The PDK used here is IHP SG13G2 with a modified .lib file: the timing, capacitance and power values were changed, while the .lef, .gds and wire RC files are unchanged. All results below are for the modified .lib, and differ from what the original PDK gives.

--- config.mk ---
export PLATFORM = ihp-sg13g2
export DESIGN_NAME = serial_tx_engine
export DESIGN_NICKNAME = d
export VERILOG_FILES = /design/src/rtl/serial_tx_engine.sv
export SDC_FILE = /design/constraint.sdc
export NUM_CORES = 1
export LEC_CHECK = 0
export BUFFER_PORTS_ARGS = -buffer_cell sg13g2_buf_2
export CAP_MARGIN = 10
export CORE_MARGIN = 20
export CORE_UTILIZATION = 25
export CTS_CLUSTER_SIZE = 6
export DETAILED_ROUTE_END_ITERATION = 16
export LIB_FILES = /design/modified/sg13g2_stdcell_typ_1p20V_25C.lib
export RECOVER_POWER = 25
export SLEW_MARGIN = 10
export SYNTH_ARGS = -nofsm -noshare
export SYNTH_HDL_FRONTEND = slang
export SYNTH_SLANG_ARGS = --single-unit
--- constraint.sdc ---
create_clock -name clk -period 1.3 [get_ports clk]
set_input_delay 0.065 -clock clk [delete_from_list [all_inputs] [get_ports clk]]
set_output_delay 0.065 -clock clk [all_outputs]
set_load 0.02 [all_outputs]
--- src/rtl/serial_tx_engine.sv ---
// serial_tx_engine: frames a parallel payload as start bit, LSB-first data, optional parity and stop bits
module serial_tx_engine #(
   parameter int DATA_W       = 8,
   parameter int CLKS_PER_BIT = 16,
   parameter int PARITY_EN    = 0,
   parameter int PARITY_ODD   = 0,
   parameter int STOP_BITS    = 1
) (
   input  logic              clk,
   input  logic              rst_n,
   input  logic [DATA_W-1:0] tx_data,
   input  logic              tx_valid,
   output logic              tx_ready,
   output logic              tx,
   output logic              busy,
   output logic              done
);
   localparam int CNT_W = $clog2(CLKS_PER_BIT);
   localparam int IDX_W = $clog2(DATA_W);
   localparam logic [CNT_W-1:0] CNT_MAX  = CNT_W'(CLKS_PER_BIT - 1);
   localparam logic [IDX_W-1:0] DATA_MAX = IDX_W'(DATA_W - 1);
   localparam logic [IDX_W-1:0] STOP_MAX = IDX_W'(STOP_BITS - 1);

   typedef enum logic [2:0] {IDLE, START, DATA, PARITY, STOP} state_t;

   state_t            state, state_n;
   logic [CNT_W-1:0]  cnt, cnt_n;
   logic [IDX_W-1:0]  idx, idx_n;
   logic [DATA_W-1:0] shreg, shreg_n;
   logic              par, par_n, tx_n, done_n, bit_end, last;

   assign tx_ready = state == IDLE;
   assign busy     = state != IDLE;

   // state register; an asserted reset abandons any frame in flight
   always_ff @(posedge clk or negedge rst_n) begin
      if (!rst_n) begin
         state <= IDLE;
         cnt   <= '0;
         idx   <= '0;
         shreg <= '0;
         par   <= 1'b0;
         tx    <= 1'b1;
         done  <= 1'b0;
      end else begin
         state <= state_n;
         cnt   <= cnt_n;
         idx   <= idx_n;
         shreg <= shreg_n;
         par   <= par_n;
         tx    <= tx_n;
         done  <= done_n;
      end
   end

   // next state, bit timing and the registered line value derived from the next state
   always_comb begin
      bit_end = cnt == CNT_MAX;
      last    = bit_end && idx == (state == STOP ? STOP_MAX : DATA_MAX);
      state_n = state;
      case (state)
         IDLE:    if (tx_valid) state_n = START;
         START:   if (bit_end) state_n = DATA;
         DATA:    if (last) state_n = (PARITY_EN != 0) ? PARITY : STOP;
         PARITY:  if (bit_end) state_n = STOP;
         STOP:    if (last) state_n = IDLE;
         default: state_n = IDLE;
      endcase
      cnt_n   = (state == IDLE || bit_end) ? '0 : cnt + 1'b1;
      idx_n   = (state_n != state) ? '0 : bit_end ? idx + 1'b1 : idx;
      shreg_n = (state == IDLE && tx_valid) ? tx_data : (state == DATA && bit_end) ? shreg >> 1 : shreg;
      par_n   = (state == IDLE && tx_valid) ? (^tx_data) ^ (PARITY_ODD != 0) : par;
      tx_n    = state_n == START ? 1'b0 : state_n == DATA ? shreg_n[0] : state_n == PARITY ? par : 1'b1;
      done_n  = state == STOP && state_n == IDLE;
   end
endmodule

--- ihp-sg13g2_excerpts/config.mk ---
# From ihp-sg13g2/config.mk (excerpt)
# The design's config.mk overrides what is set with ?=.
export DONT_USE_CELLS += \
sg13g2_lgcp_1 \
sg13g2_sighold \
sg13g2_slgcp_1 \
sg13g2_dfrbp_2
export IO_PLACER_V ?= Metal2
export IO_PLACER_H ?= Metal3
export MIN_ROUTING_LAYER    ?= Metal2
export MAX_ROUTING_LAYER    ?= Metal5
--- ihp-sg13g2_excerpts/tech.lef ---
# From ihp-sg13g2/lef/sg13g2_tech.lef (excerpt)
LAYER Metal1
  TYPE ROUTING ;
  DIRECTION HORIZONTAL ;
  PITCH 0.42 ;
  WIDTH 0.16 ;
END Metal1
LAYER Metal2
  TYPE ROUTING ;
  DIRECTION VERTICAL ;
  PITCH 0.48 ;
  WIDTH 0.20 ;
END Metal2
LAYER Metal3
  TYPE ROUTING ;
  DIRECTION HORIZONTAL ;
  PITCH 0.42 ;
  WIDTH 0.20 ;
END Metal3
LAYER Metal4
  TYPE ROUTING ;
  DIRECTION VERTICAL ;
  PITCH 0.48 ;
  WIDTH 0.20 ;
END Metal4
LAYER Metal5
  TYPE ROUTING ;
  DIRECTION HORIZONTAL ;
  PITCH 0.42 ;
  WIDTH 0.20 ;
END Metal5
# From ihp-sg13g2/lef/sg13g2_stdcell.lef (excerpt)
SITE CoreSite
  CLASS CORE ;
  SIZE 0.48 BY 3.78 ;
END CoreSite
--- ihp-sg13g2_excerpts/setRC.tcl ---
# From ihp-sg13g2/setRC.tcl (excerpt)
# kohm/um and pF/um, for estimates until the routed wires are extracted.
set_layer_rc -layer Metal2 -resistance 2.53519E-03 -capacitance 1.69121E-04
set_layer_rc -layer Metal3 -resistance 1.54329E-03 -capacitance 1.82832E-04
set_layer_rc -layer Metal4 -resistance 6.31424E-04 -capacitance 1.66454E-04
set_layer_rc -layer Metal5 -resistance 6.84051E-04 -capacitance 8.57431E-05
set_wire_rc -signal -resistance 2.07259E-03 -capacitance 1.73072E-04
set_wire_rc -clock -resistance 2.48603E-03 -capacitance 1.44812E-04
--- ihp-sg13g2_excerpts/modified/cells.lib ---
/* modified .lib (not the original values) */
/* An excerpt, not the whole library; the values are the modified ones that the flow read. It holds,
   for a selection of cell families, the type with the most instances after synthesis of run 1. Some
   cells of the worst setup path after layout of run 1 are included. Delay tables are given for some
   arcs of that path, cut to the rows and columns near its slews and loads. Further tables are
   examples, with their first few index points only. Everything else is left out. */
/* /design/modified/sg13g2_stdcell_typ_1p20V_25C.lib (modified) */
library (sg13g2_stdcell_typ_1p20V_25C) {
  delay_model : table_lookup;
  capacitive_load_unit (1,pf);
  leakage_power_unit : "1pW";
  time_unit : "1ns";
  voltage_unit : "1V";
  input_threshold_pct_fall : 50;
  input_threshold_pct_rise : 50;
  nom_voltage : 1.2;
  output_threshold_pct_fall : 50;
  output_threshold_pct_rise : 50;
  slew_lower_threshold_pct_fall : 20;
  slew_lower_threshold_pct_rise : 20;
  slew_upper_threshold_pct_fall : 80;
  slew_upper_threshold_pct_rise : 80;
  power_lut_template (POWER_7x7ds1) {
    variable_1 : input_transition_time;
    variable_2 : total_output_net_capacitance;
  }
  lu_table_template (TIMING_DELAY_7x7ds1) {
    variable_1 : input_net_transition;
    variable_2 : total_output_net_capacitance;
  }
  power_lut_template (passive_POWER_7x1ds1) {
    variable_1 : input_transition_time;
  }
  cell (sg13g2_a22oi_1) {
    area : 10.8486;
    cell_leakage_power : 63.8779;
    pin (Y) {
      direction : "output";
      function : "!((A1*A2)+(B1*B2))";
      timing () {
        related_pin : "A1";
        timing_sense : negative_unate;
        timing_type : combinational;
        cell_rise (TIMING_DELAY_7x7ds1) {
          index_1 ("0.0186, 0.0966, 0.174");
          index_2 ("0.001, 0.0234, 0.039");
          values ( \
            "0.0513715, 0.176272, 0.261954", \
            "0.0779266, 0.207913, 0.293949", \
            "0.093718, 0.23425, 0.321055" \
          );
        }
      }
    }
    pin (A1) {
      direction : "input";
      capacitance : 0.002576;
    }
    pin (A2) {
      direction : "input";
      capacitance : 0.00256942;
    }
    pin (B1) {
      direction : "input";
      capacitance : 0.00252143;
    }
    pin (B2) {
      direction : "input";
      capacitance : 0.00250277;
    }
  }
  cell (sg13g2_and2_1) {
    area : 9.072;
    cell_leakage_power : 53.6679;
    pin (X) {
      direction : "output";
      function : "(A*B)";
      timing () {
        related_pin : "A";
        timing_sense : positive_unate;
        timing_type : combinational;
        cell_rise (TIMING_DELAY_7x7ds1) {
          index_1 ("0.0186, 0.0966, 0.174");
          index_2 ("0.001, 0.0234, 0.039");
          values ( \
            "0.051712, 0.105364, 0.139452", \
            "0.07682, 0.131231, 0.16526", \
            "0.0932966, 0.148352, 0.182557" \
          );
        }
      }
    }
    pin (A) {
      direction : "input";
      capacitance : 0.00185607;
    }
    pin (B) {
      direction : "input";
      capacitance : 0.00185137;
    }
  }
  cell (sg13g2_buf_1) {
    area : 7.2576;
    cell_leakage_power : 51.849;
    pin (X) {
      direction : "output";
      function : "A";
      timing () {
        related_pin : "A";
        timing_sense : positive_unate;
        timing_type : combinational;
        cell_fall (TIMING_DELAY_7x7ds1) {
          index_1 ("0.0186, 0.0966");
          index_2 ("0.001, 0.0234");
          values ( \
            "0.0590221, 0.120838", \
            "0.0957391, 0.159192" \
          );
        }
      }
    }
    pin (A) {
      direction : "input";
      capacitance : 0.00160701;
    }
  }
  cell (sg13g2_buf_2) {
    area : 9.072;
    pin (X) {
      direction : "output";
      function : "A";
      timing () {
        related_pin : "A";
        timing_sense : positive_unate;
        timing_type : combinational;
        cell_rise (TIMING_DELAY_7x7ds1) {
          index_1 ("0.174, 0.3294");
          index_2 ("0.001, 0.0468");
          values ( \
            "0.131861, 0.21328", \
            "0.171127, 0.257283" \
          );
        }
      }
    }
    pin (A) {
      direction : "input";
      capacitance : 0.00185967;
    }
  }
  cell (sg13g2_dfrbpq_1) {
    area : 48.9888;
    cell_leakage_power : 408.413;
    pin (Q) {
      direction : "output";
      function : "IQ";
      timing () {
        related_pin : "CLK";
        timing_sense : non_unate;
        timing_type : rising_edge;
        cell_fall (TIMING_DELAY_7x7ds1) {
          index_1 ("0.0186, 0.0966, 0.174");
          index_2 ("0.001, 0.0234");
          values ( \
            "0.123428, 0.167294", \
            "0.153515, 0.197482", \
            "0.173742, 0.217686" \
          );
        }
      }
    }
    pin (CLK) {
      direction : "input";
      capacitance : 0.00282507;
      internal_power () {
        rise_power (passive_POWER_7x1ds1) {
          index_1 ("0.0186, 0.0966");
          values ( \
            "0.0125934, 0.012153" \
          );
        }
      }
    }
    pin (D) {
      direction : "input";
      capacitance : 0.00144801;
    }
    pin (RESET_B) {
      direction : "input";
      capacitance : 0.00518839;
    }
    ff (IQ,IQN) {
      clear : "RESET_B'";
      clocked_on : "CLK";
      next_state : "D";
    }
  }
  cell (sg13g2_inv_1) {
    area : 5.4432;
    cell_leakage_power : 32.1316;
    pin (Y) {
      direction : "output";
      function : "!(A)";
      timing () {
        related_pin : "A";
        timing_sense : negative_unate;
        timing_type : combinational;
        cell_rise (TIMING_DELAY_7x7ds1) {
          index_1 ("0.0186, 0.0966");
          index_2 ("0.001, 0.0234");
          values ( \
            "0.0156292, 0.0645216", \
            "0.0302734, 0.096808" \
          );
        }
      }
    }
    pin (A) {
      direction : "input";
      capacitance : 0.00272408;
    }
  }
  cell (sg13g2_mux2_1) {
    area : 18.144;
    cell_leakage_power : 135.486;
    pin (X) {
      direction : "output";
      function : "(!S*A0)+(S*A1)";
      timing () {
        related_pin : "A0";
        timing_sense : positive_unate;
        timing_type : combinational;
        cell_rise (TIMING_DELAY_7x7ds1) {
          index_1 ("0.0186, 0.0966, 0.174");
          index_2 ("0.001, 0.0234, 0.039");
          values ( \
            "0.0707639, 0.134018, 0.173778", \
            "0.102573, 0.166126, 0.205972", \
            "0.12422, 0.188572, 0.228546" \
          );
        }
      }
    }
    pin (A0) {
      direction : "input";
      capacitance : 0.00241908;
    }
    pin (A1) {
      direction : "input";
      capacitance : 0.00250961;
    }
    pin (S) {
      direction : "input";
      capacitance : 0.00439377;
    }
  }
  cell (sg13g2_nand2_1) {
    area : 7.2576;
    cell_leakage_power : 44.6851;
    pin (Y) {
      direction : "output";
      function : "!(A*B)";
      timing () {
        related_pin : "A";
        timing_sense : negative_unate;
        timing_type : combinational;
        cell_rise (TIMING_DELAY_7x7ds1) {
          index_1 ("0.0186, 0.0966, 0.174");
          index_2 ("0.001, 0.0234");
          values ( \
            "0.0209006, 0.0799115", \
            "0.0402092, 0.119152", \
            "0.049845, 0.150243" \
          );
        }
      }
      internal_power () {
        related_pin : "B";
        rise_power (POWER_7x7ds1) {
          index_1 ("0.0186, 0.0966");
          index_2 ("0.001, 0.0234, 0.039");
          values ( \
            "0.0012468, 0.0013411, 0.00132532", \
            "0.00114929, 0.00125409, 0.00125741" \
          );
        }
      }
    }
    pin (A) {
      direction : "input";
      capacitance : 0.00265506;
    }
    pin (B) {
      direction : "input";
      capacitance : 0.00273987;
    }
  }
  cell (sg13g2_nor2_1) {
    area : 7.2576;
    cell_leakage_power : 35.6571;
    pin (Y) {
      direction : "output";
      function : "!(A+B)";
    }
    pin (A) {
      direction : "input";
      capacitance : 0.00240214;
    }
    pin (B) {
      direction : "input";
      capacitance : 0.00230606;
    }
  }
  cell (sg13g2_nor3_1) {
    area : 9.072;
    pin (Y) {
      direction : "output";
      function : "!(A+B+C)";
      timing () {
        related_pin : "A";
        timing_sense : negative_unate;
        timing_type : combinational;
        cell_rise (TIMING_DELAY_7x7ds1) {
          index_1 ("0.0186, 0.0966");
          index_2 ("0.0234, 0.039");
          values ( \
            "0.203945, 0.304985", \
            "0.224208, 0.325564" \
          );
        }
      }
    }
    pin (A) {
      direction : "input";
      capacitance : 0.00237867;
    }
    pin (B) {
      direction : "input";
      capacitance : 0.00238759;
    }
    pin (C) {
      direction : "input";
      capacitance : 0.00229002;
    }
  }
  cell (sg13g2_o21ai_1) {
    area : 9.072;
    cell_leakage_power : 48.1232;
    pin (Y) {
      direction : "output";
      function : "!((A1+A2)*B1)";
      timing () {
        related_pin : "A1";
        timing_sense : negative_unate;
        timing_type : combinational;
        cell_rise (TIMING_DELAY_7x7ds1) {
          index_1 ("0.0186, 0.0966");
          index_2 ("0.001, 0.0234");
          values ( \
            "0.0768677, 0.257171", \
            "0.109651, 0.294437" \
          );
        }
      }
    }
    pin (A1) {
      direction : "input";
      capacitance : 0.00252866;
    }
    pin (A2) {
      direction : "input";
      capacitance : 0.00250545;
    }
    pin (B1) {
      direction : "input";
      capacitance : 0.00240722;
    }
  }
  cell (sg13g2_xnor2_1) {
    area : 14.5152;
    cell_leakage_power : 105.174;
    pin (Y) {
      direction : "output";
      function : "!(A^B)";
      timing () {
        related_pin : "A";
        timing_sense : non_unate;
        timing_type : combinational;
        cell_rise (TIMING_DELAY_7x7ds1) {
          index_1 ("0.0186, 0.0966");
          index_2 ("0.001, 0.0234");
          values ( \
            "0.0331816, 0.113713", \
            "0.0499821, 0.133336" \
          );
        }
      }
      internal_power () {
        related_pin : "B";
        rise_power (POWER_7x7ds1) {
          index_1 ("0.0186, 0.0966");
          index_2 ("0.001, 0.0234");
          values ( \
            "0.00684101, 0.00681258", \
            "0.00655102, 0.0066866" \
          );
        }
      }
    }
    pin (A) {
      direction : "input";
      capacitance : 0.00573423;
    }
    pin (B) {
      direction : "input";
      capacitance : 0.00519008;
    }
  }
}
Results with the modified .lib:
Word-level counts from Yosys, hierarchy flattened

Index checks and enable logic that the tools add are counted.

Register bits after elaboration: 21
Output and inout port bits: 4
Word-level logic and storage cells: 46

Add/subtract/negate cells: 2
Eq/ne operators: 10
Muxes and demuxes: 15
Reduce and logical (&&, ||, !) cells: 11

Operators by type and width:

| kind                | number |
|---|---|
| $mux 3              | 8 |
| $mux 8              | 2 |
| $pmux 3 s5          | 1 |
| $eq 3x2->1 const B  | 4 |
| $reduce_xor 8->1    | 1 |
| $eq 3x1->1 const B  | 2 |
| $logic_not 3->1     | 2 |
| $add 4x1->4 const B | 1 |
| $eq 4x4->1 const B  | 1 |
| $logic_and 1x1->1   | 4 |
| $mux 4              | 1 |
| $reduce_bool 2->1   | 2 |
| $add 3x1->3 const B | 1 |
| $eq 3x3->1          | 1 |
| $eq 3x3->1 const B  | 1 |
| $mux 1              | 3 |
| $ne 3x3->1          | 1 |
| $reduce_bool 3->1   | 1 |
| $logic_or 1x1->1    | 1 |

Depth between registers and ports, before layout

Gate-level depths: netlist of run 1.

Depth after elaboration: 10
Gate-level depth with buffers: 6

Worst setup path before layout of run 1

No wires, ideal clock.

Kind: reg2reg
Start: register cnt[1]
End: register tx
Data arrival time: 0.894 ns
Required time: 1.196 ns
Setup slack: 0.302 ns
Stages on the path, launching flop included: 6
Buffers on the path: 0
Clock period less this slack: 0.998 ns
Cells stage by stage: dfrbpq_1 > nand4_1 > nor3_2 > mux2_1 > mux2_2 > o21ai_1

Elaborated cells on any way between the ends: 16
Those cells by class: eq/ne (4); mux (10); reduce/logical (2)

RTL lines:

| element                  | line | text |
|---|---|---|
| start: declaration       | 27   | `logic [CNT_W-1:0] cnt, cnt_n;` |
| start signal: assignment | 47   | `cnt <= cnt_n;` |
| $eq 4x4->1               | 58   | `bit_end = cnt == CNT_MAX;` |
| $logic_and 1x1->1        | 71   | `shreg_n = (state == IDLE && tx_valid) ? tx_data : (state == DATA && bit_end) ? shreg >> 1 : shreg;` |
| $mux 8 (2 in series)     | 71   |  |
| via shreg_n[0]           | 29   | `logic [DATA_W-1:0] shreg, shreg_n;` |
| $mux 1 (2 in series)     | 73   | `tx_n = state_n == START ? 1'b0 : state_n == DATA ? shreg_n[0] : state_n == PARITY ? par : 1'b1;` |
| end signal: assignment   | 51   | `tx <= tx_n;` |
| end: declaration         | 14   | `output logic tx,` |

The timed path passes the listed nets, and every way through them passes these cells. The select of a mux whose other input is x is not followed.
A chain may end at the register's enable or synchronous reset.

Worst setup path after layout of run 1

Start: register state[1]
End: output port tx_ready

Longest elaborated chain between the ends: 1

RTL lines:

| element                  | line | text |
|---|---|---|
| start: declaration       | 26   | `state_t state, state_n;` |
| start signal: assignment | 46   | `state <= state_n;` |
| $logic_not 3->1          | 32   | `assign tx_ready = state == IDLE;` |
| end: declaration         | 13   | `output logic tx_ready,` |

Every way passes these cells.

Use of the excerpt's cells after synthesis of run 1

Cells by type:

| library cell                  | number | total area (sq um) |
|---|---|---|
| dfrbpq_1                      | 21     | 1028.8 |
| nand2_1                       | 20     | 145.2 |
| xnor2_1                       | 11     | 159.7 |
| nor2_1                        | 8      | 58.1 |
| a22oi_1                       | 6      | 65.1 |
| o21ai_1                       | 6      | 54.4 |
| inv_1                         | 6      | 32.7 |
| buf_1                         | 5      | 36.3 |
| and2_1                        | 4      | 36.3 |
| nor3_1                        | 4      | 36.3 |
| mux2_1                        | 2      | 36.3 |
| types not in the excerpt (12) | 23     | 257.6 |
| all cells                     | 116    | 1946.6 |

Cell delays on the worst setup path of the routed design of run 1

Extracted parasitics: loads include the wires, and delays are computed at the effective capacitance, not at the whole load.

Kind: reg2out
Clock arrival at the launching flip-flop: 0.2022 ns

Arc by arc:

| library cell | timing arc | edge in and out | input wire delay (ns) | input slew (ns) | load (pF) | cell delay (ns) | output arrival (ns) |
|---|---|---|---|---|---|---|---|
| dfrbpq_1     | CLK -> Q   | rise -> fall    | 0.0000                | 0.0462          | 0.0155    | 0.1623          | 0.3646 |
| buf_1        | A -> X     | fall -> fall    | 0.0002                | 0.0446          | 0.0233    | 0.1331          | 0.4979 |
| nor3_1       | A -> Y     | fall -> rise    | 0.0003                | 0.0881          | 0.0258    | 0.2374          | 0.7356 |
| buf_2        | A -> X     | rise -> rise    | 0.0005                | 0.2564          | 0.0226    | 0.1921          | 0.9282 |

Data arrival time: 0.9285 ns
Required time: 1.2350 ns
Setup slack: 0.3065 ns

Results with the modified .lib:
==> impl_metrics.json, run 1 <==
{
  "outcome": "completed",
  "overflow": 0,
  "multi_input_area_um2": 849,
  "final_cells": 142,
  "grt_pass1_vias": 857,
  "final_hold_viol_count": 0,
  "syn_area_per_cell_um2": 16.8,
  "pin_count": 15,
  "die-area_mm2": 0.0164,
  "min_path_type": "input port to flip-flop",
  "place_area_mm2": 0.00210,
  "antenna_cells": 0,
  "antenna_found_initial": 0,
  "cp-startpoint": "state[1]",
  "ir_drop_uv": 4230,
  "cts_max_path_buffers": 2,
  "numPortBuffers": 14,
  "vias_per_cell": 5.65,
  "drt_iter0_markers": 26,
  "wl_per_cell_um": 21.9,
  "endpoint_kind": "output pin",
  "fin_area_mm2": 0.00219,
  "crit_path_end": "tx_ready",
  "clkTransAtPathRegs_ns": 0.05,
  "rrSetupSlack_ns": 0.35,
  "std_cell_rows": 22,
  "holdBufCountCts": 0,
  "hp-start": "tx_data[7]",
  "period_share": 0.764,
  "start_util": 0.267,
  "cp_slowest_stage_delay_ns": 0.24,
  "wl_metal2_mm": 1.49,
  "maxSlewHeadroom": 0.898,
  "antenna_left": 0,
  "cts_tree": "built",
  "firstDrtPassIters": 4,
  "report.final.slew_viol_count": 0,
  "finalSetupTns_ns": 0,
  "setup_viol": 0,
  "syn_nets": 127,
  "layout_commonest_cell": "dfrbpq_1",
  "numCtsBuffers": 5,
  "power_density_mw_per_mm2": 620,
  "drc_errors": 0,
  "grt_max_degree": 9,
  "final_layout_size_suffix_gt1_frac": 0.148,
  "coreArea_mm2": 0.00730,
  "seqCellArea_mm2": 0.00103,
  "routabilityCongestion": 0.483,
  "synth_seq_cells": 21,
  "dr_wl_metal3_mm": 1.58,
  "ff2ff_path_depth": 5,
  "path_class": "flip-flop to output pin",
  "gr-usage-all-layers": 0.0292,
  "rsz0062_at_grt": "false",
  "cts_resized": 0,
  "syn-cell-area_mm2": 0.00195,
  "leakage_nw": 172,
  "syn_inst": 116,
  "synth_cell_types": 23,
  "synthToLayoutAreaGrowth_pct": 12.6,
  "crit_required_ns": 1.24,
  "start_kind": "flip-flop",
  "grt_pass1_wl_mm": 5.10,
  "fp.dieH_um": 128,
  "reg2reg_to": "tx",
  "reg2reg_from": "cnt[1]",
  "worstMarginPinSlew_ns": 0.256,
  "worstPathArrival_ns": 0.93,
  "ys_warn_count": 1,
  "routed_wl_mm": 3.10,
  "fp.dieW_um": 128,
  "fill_cells": 498,
  "path_cells": "buf_1 -> nor3_1 -> buf_2",
  "hpwl_mm": 2.37,
  "post-cts-setup-buffers": 0,
  "finalNetCount": 152,
  "drv_cap": 0,
  "dp.cells": 134,
  "period_minus_slack_ns": 0.994,
  "final_cell_mix": "dfrbpq_1, nand2_1, buf_2",
  "routed-via-count": 802,
  "seq_area_frac_synth": 0.528,
  "cts-root-buf": "buf_4",
  "cts_sinks": 21,
  "fin_skew_ns": 0.00459,
  "drv_fanout": 0,
  "crit_fanout": 7,
  "fmax_ghz": 1.01,
  "insertion_delay_ns": 0.21,
  "dr_wl_metal4_um": 33,
  "h-tree-depth": 2,
  "num_tap_cells": 0,
  "cp_slowest_cell": "nor3_1"
}
==> per-layer routing <==
metal	track usage	part of all wire
Metal5	0	0
Metal4	0	0.011
Metal2	0.0629	0.48
Metal3	0.0545	0.51
==> state kept, by name (all words and copies together), names as in the netlist <==
name	flops
state	3
par	1
shreg	8
tx	1
done	1
idx	3
cnt	4
==> metrics by stage <==
stage,total power [mW],util,setup slack (ns),hold slack [ns]
CTS,1.37,0.300,0.264,0.0354
global placement,1.06,0.288,0.376,0.226
detailed placement,1.06,0.288,0.359,0.229
finish,1.36,0.300,0.306,0.0433
floorplan,1.03,-,0.302,0.143
global route,1.40,0.300,0.189,0.0335
==> final cells by class <==
class	count	area share
clock buffer	5	0.0331
multi-input combinational	84	0.387
clock inverter	3	0.00745
sequential	21	0.469
timing repair buffer	23	0.0877
inverter	6	0.0149
==> power breakdown <==
part / total [mW] / internal, mW / switching (mW)
clock network: 0.310 / 0.165 / 0.145
registers: 0.996 / 0.992 / 0.00403
logic: 0.0522 / 0.0249 / 0.0273
==> Yosys cell counts <==
| master | number | share of area |
|---|---|---|
| a21o_1 | 1 | 0.0065 |
| mux2_1 | 2 | 0.019 |
| buf_1 | 5 | 0.019 |
| nand3_1 | 3 | 0.014 |
| nand2_1 | 20 | 0.075 |
| nand4_1 | 1 | 0.0056 |
| mux2_2 | 1 | 0.010 |
| nor3_2 | 1 | 0.0084 |
| a21oi_1 | 4 | 0.019 |
| nand3b_1 | 1 | 0.0065 |
| inv_1 | 6 | 0.017 |
| nor2_1 | 8 | 0.030 |
| nor3_1 | 4 | 0.019 |
| nor2b_1 | 1 | 0.0047 |
| dfrbpq_1 | 21 | 0.53 |
| nand2b_1 | 6 | 0.028 |
| a22oi_1 | 6 | 0.033 |
| xor2_1 | 2 | 0.015 |
| o21ai_1 | 6 | 0.028 |
| and4_1 | 1 | 0.0075 |
| and2_1 | 4 | 0.019 |
| xnor2_1 | 11 | 0.082 |
| a221oi_1 | 1 | 0.0075 |
==> worst min-delay path by stage <==
| stage | endpoint | cells past startpoint |
|---|---|---|
| 4_1_cts | shreg[5] | 3 |
| 6_report | shreg[7] | 3 |
| 3_5_place_dp | shreg[1] | 2 |
| 5_1_grt | shreg[5] | 3 |
| 3_3_place_gp | shreg[1] | 2 |
| 2_1_floorplan | cnt[0] | 0 |
==> worst max-delay path: cells and delay by family (launching register included) <==
kind                   cells  cell delay (ns)
AND/OR/NAND/NOR            1             0.24
flip-flops                 1             0.16
buffers and inverters      2             0.32
==> cell families after synthesis <==
kind of cell / after synthesis / share of synthesized area
buf+inv: 11 / 0.0354
simple gates: 50 / 0.216
flops: 21 / 0.528
mux: 3 / 0.0289
compound gates: 18 / 0.0940
xor+xnor: 13 / 0.0969
(Power assumes the default switching activity.)
==> run 2, diff against run 1 <==
==> constraint.sdc (replaced) <==
create_clock -name clk -period 0.86 [get_ports clk]
set_input_delay 0.043 -clock clk [delete_from_list [all_inputs] [get_ports clk]]
set_output_delay 0.043 -clock clk [all_outputs]
set_load 0.02 [all_outputs]
Results with the modified .lib:
==> run 2 against run 1 <==
Effect of this change:
- the run now ends with setup timing unresolved
- largest power group unchanged
- via count grew 10%
- sequential cell count did not move
- final cell count rose by 9.2%
- critical endpoint is now tx
- sequential power increased by 52%
==> impl_metrics.json, run 2 (synthesis gave the netlist of run 1 again) <==
{
  "drc_errors": 0,
  "pin_count": 15,
  "fp.dieW_um": 128,
  "h-tree-depth": 2,
  "period_minus_slack_ns": 0.860,
  "vias_per_cell": 5.70,
  "whs_ns": 0.0154,
  "grt_max_degree": 9,
  "report.final.slew_viol_count": 0,
  "rsz0062_at_grt": "true",
  "multi_input_area_um2": 864,
  "grt_pass1_vias": 893,
  "endpoint_kind": "flip-flop",
  "leakage_nw": 169,
  "cts-root-buf": "buf_4",
  "firstDrtPassIters": 4,
  "wl_metal2_mm": 1.77,
  "gr-usage-all-layers": 0.0288,
  "synthToLayoutAreaGrowth_pct": 19.9,
  "finalNetCount": 165,
  "antenna_cells": 0,
  "std_cell_rows": 22,
  "fmax_ghz": 1.16,
  "worstPathArrival_ns": 0.96,
  "overflow": 0,
  "wl_per_cell_um": 21.1,
  "layout_setup_ws_ns": -0.0000344,
  "final_layout_size_suffix_gt1_frac": 0.213,
  "period_share": 1.00,
  "worstMarginPinSlew_ns": 0.219,
  "drt_iter0_markers": 45,
  "ir_drop_uv": 3370,
  "final_cell_mix": "nand2_1, buf_2, buf_1",
  "maxSlewHeadroom": 0.913,
  "min_path_type": "input port to flip-flop",
  "antenna_found_initial": 0,
  "grt_pass1_wl_mm": 5.13,
  "crit_required_ns": 0.96,
  "num_tap_cells": 0,
  "violations": "setup timing",
  "coreArea_mm2": 0.00730,
  "start_kind": "flip-flop",
  "numCtsBuffers": 5,
  "path_class": "flip-flop to flip-flop",
  "layout_commonest_cell": "nand2_1",
  "routed-via-count": 884,
  "finalPower_mw": 2.06,
  "cts_tree": "built",
  "hpwl_mm": 2.47,
  "antenna_left": 0,
  "setup_viol": 1,
  "largest_register": "shreg",
  "fin_skew_ns": 0.00553,
  "routed_wl_mm": 3.27,
  "seqCellArea_mm2": 0.00104,
  "clkTransAtPathRegs_ns": 0.05,
  "outcome": "finished, violations left",
  "final_hold_viol_count": 0,
  "crit_fanout": 3,
  "cts_sinks": 21,
  "power_density_mw_per_mm2": 881,
  "finalSetupTns_ns": -0.0000344,
  "cts_max_path_buffers": 2,
  "largest_reg_flops": 8,
  "holdBufCountCts": 0,
  "fp.dieH_um": 128,
  "fill_cells": 489,
  "numPortBuffers": 14,
  "drv_fanout": 0,
  "routabilityCongestion": 0.485,
  "insertion_delay_ns": 0.21,
  "dr_wl_metal3_mm": 1.48,
  "dr_wl_metal4_um": 23,
  "start_util": 0.267,
  "die-area_mm2": 0.0164,
  "top_regs": "shreg x8, cnt x4",
  "drv_cap": 0
}
run 2: cell count changes in the layout (fill, tap and decap cells not counted):
cell and change:
dfrbpq_2 +5, buf_2 +4, buf_1 +8, dfrbpq_1 -5
buf_8 +1, nor3_2 +2, nor3_1 -2
run 2: power breakdown:
| group | total, mW | internal, mW | switching, mW |
|---|---|---|---|
| registers | 1.51 | 1.50 | 0.00627 |
| clock network | 0.468 | 0.250 | 0.218 |
| logic | 0.0783 | 0.0380 | 0.0402 |
run 2: final cells by class:
type	instances	share of cell area
multi-input cells	84	0.370
inverters	6	0.0140
flip-flops and latches	21	0.445
clock buffers	5	0.0311
repair buffers	36	0.133
clock inverters	3	0.00700
run 2: path summary, 6_finish.rpt:
check,startpoint,endpoint,slack [ns],cells after the start
setup reg to reg,cnt[3],tx,-0.00003,5
max in group asynchronous,rst_n,cnt[1],0.49,2
setup / recovery,cnt[3],tx,-0.00003,5
hold reg to reg,shreg[1],shreg[1],0.24,2
min in group asynchronous,rst_n,shreg[7],0.08,1
hold / removal,tx_data[7],shreg[7],0.02,3
run 2: metrics by stage:
stage,setup WS [ns],util,std cells,area [um2]
after floorplan,-0.109,-,116,1950
after global placement,0.0320,0.297,141,2170
after detailed placement,0.0265,0.297,141,2170
after CTS,0.00184,0.310,149,2260
after global routing,-0.0517,0.319,155,2330
final,-0.0000344,0.319,155,2330
run 2: per-layer routing:
metal,part of all wire,GRT usage
Metal2,0.54,0.0693
Metal3,0.45,0.0485
Metal4,0.0070,0
Metal5,0,0
run 2: what timing repair did:
item / in CTS / in global routing
endpoints found under the setup margin: 3 / 12
setup buffers: 0 / 6
pin swaps: 1 / 4
gates resized for setup: 1 / 7
run 2: critical path, cell delays in order (launching register included):
cell      delay (ns)
dfrbpq_2        0.16
nand4_1         0.13
nor3_2          0.10
mux2_1          0.15
mux2_2          0.12
o21ai_1         0.09
==> run 3, diff against run 2 <==
--- a/config.mk
+++ b/config.mk
@@ -11,6 +11,7 @@
 export CORE_UTILIZATION = 25
 export CTS_CLUSTER_SIZE = 6
 export DETAILED_ROUTE_END_ITERATION = 16
+export GPL_TIMING_DRIVEN = 0
 export LIB_FILES = /design/modified/sg13g2_stdcell_typ_1p20V_25C.lib
 export RECOVER_POWER = 25
 export SLEW_MARGIN = 10
Results with the modified .lib:
==> run 3 against run 2 <==
Effect of this change:
- the flow still finishes with violations (setup timing)
- core utilization grew 3.1 points
- clock skew down 0.0011 ns
- largest cell class unchanged
- final cell count up 7.1%
- setup slack lost 0.14 ns
- highest routed layer unchanged
- maximum frequency fell by 14%
- combinational power up 4.9%
==> impl_metrics.json, run 3 (synthesis gave the netlist of run 1 again) <==
{
  "ir_drop_uv": 13800,
  "report.final.slew_viol_count": 0,
  "firstDrtPassIters": 4,
  "crit_required_ns": 0.96,
  "finalNetCount": 176,
  "antenna_found_initial": 0,
  "violations": "setup timing",
  "whs_ns": 0.0205,
  "period_minus_slack_ns": 0.996,
  "cp_slowest_stage_delay_ns": 0.16,
  "final_layout_size_suffix_gt1_frac": 0.235,
  "rsz0062_at_grt": "true",
  "fmax_ghz": 1.00,
  "top_regs": "shreg x8, cnt x4",
  "vias_per_cell": 5.30,
  "wl_metal2_mm": 1.98,
  "clkTransAtPathRegs_ns": 0.05,
  "power_density_mw_per_mm2": 804,
  "worstMarginPinSlew_ns": 0.265,
  "insertion_delay_ns": 0.21,
  "crit_fanout": 3,
  "fin_area_mm2": 0.00256,
  "final_core_util": 0.350,
  "finalSetupTns_ns": -0.810,
  "cts_max_path_buffers": 2,
  "worstPathArrival_ns": 1.10,
  "path_class": "flip-flop to flip-flop",
  "final_hold_viol_count": 0,
  "finalPower_mw": 2.06,
  "numPortBuffers": 14,
  "grt_max_degree": 9,
  "path_cells": "nand4_1 -> nor3_2 -> buf_8 -> mux2_1 -> mux2_2 -> o21ai_1",
  "leakage_nw": 164,
  "grt_pass1_wl_mm": 5.54,
  "setup_viol": 12,
  "period_share": 1.16,
  "pin_count": 15,
  "pre_cts_ws_ns": -0.449,
  "fp.dieH_um": 128,
  "grt_pass1_vias": 947,
  "num_tap_cells": 0,
  "wl_per_cell_um": 21.6,
  "cp_slowest_cell": "dfrbpq_2",
  "fin_skew_ns": 0.00441,
  "maxSlewHeadroom": 0.895,
  "routed_wl_mm": 3.58,
  "final_cell_mix": "buf_1, nand2_1, dfrbpq_1",
  "drc_errors": 0,
  "outcome": "finished, violations left",
  "largest_register": "shreg",
  "dr_wl_metal4_um": 26,
  "std_cell_rows": 22,
  "hpwl_mm": 2.37,
  "fill_cells": 477,
  "start_util": 0.267,
  "dr_wl_metal3_mm": 1.57,
  "gr-usage-all-layers": 0.0312,
  "cts_sinks": 21,
  "drv_fanout": 0,
  "routed-via-count": 879,
  "start_kind": "flip-flop",
  "layout_commonest_cell": "buf_1",
  "rrSetupSlack_ns": -0.14,
  "synthToLayoutAreaGrowth_pct": 31.3,
  "antenna_left": 0,
  "antenna_cells": 0,
  "layout_setup_ws_ns": -0.136,
  "h-tree-depth": 2,
  "min_path_type": "input port to flip-flop",
  "dp.cells": 137,
  "largest_reg_flops": 8,
  "worst_path_dominant_cell_family": "simple AND/OR/NAND/NOR gates",
  "drv_cap": 0,
  "endpoint_kind": "flip-flop",
  "cts-root-buf": "buf_4",
  "coreArea_mm2": 0.00730,
  "fp.dieW_um": 128,
  "place_area_mm2": 0.00213,
  "die-area_mm2": 0.0164,
  "worst-path-buf-inv": 1,
  "routabilityCongestion": 0.483,
  "drt_iter0_markers": 41,
  "cts_tree": "built",
  "final_cells": 166,
  "numCtsBuffers": 5,
  "overflow": 0
}
## run 3: cell types whose count changed in the layout (fill, tap and decap cells not counted), sizes merged
cell / previous run / this run
buf: 41 / 51
dlygate4sd3: 0 / 1
## run 3: area by class of cell
type,instances,area (um2),share of cell area
clock buffers,5,72.6,0.0284
clock inverters,3,16.3,0.00639
repair buffers,46,506,0.198
multi-input cells,84,878,0.344
inverters,6,32.7,0.0128
plain buffers,1,9.07,0.00355
flip-flops and latches,21,1040,0.407
## run 3: power by group
part / switching, mW / internal, mW
registers: 0.00617 / 1.51
clock network: 0.213 / 0.249
logic: 0.0419 / 0.0402
total: 0.261 / 1.79
## run 3: repair_timing
action / CTS / global route
gates resized for setup: 18 / 15
endpoints found under the setup margin: 17 / 20
endpoints found under the hold margin: 1 / 0
hold buffers: 1 / 0
gates cloned: 0 / 0
pin swaps: 5 / 10
setup buffers: 18 / 10
## run 3: metal layers
metal | global-route usage | up-vias | part of all wire
Metal2 | 0.0777 | 372 | 0.55
Metal5 | 0 | - | 0
Metal4 | 0 | 0 | 0.0073
Metal1 | - | 501 | -
Metal3 | 0.0505 | 6 | 0.44
## run 3: worst min-delay path: stages
cell and delay [ns]:
buf_2 0.07, a22oi_1 0.05, nand2_1 0.03
## run 3: worst paths after layout
path                       depth (start not counted)       start        to
hold / removal                                     3  tx_data[2]  shreg[2]
hold reg to reg                                    1    state[1]      done
max in group asynchronous                          3       rst_n  state[1]
setup / recovery                                   6      cnt[3]        tx
setup reg to reg                                   6      cnt[3]        tx
min in group asynchronous                          2       rst_n  shreg[5]
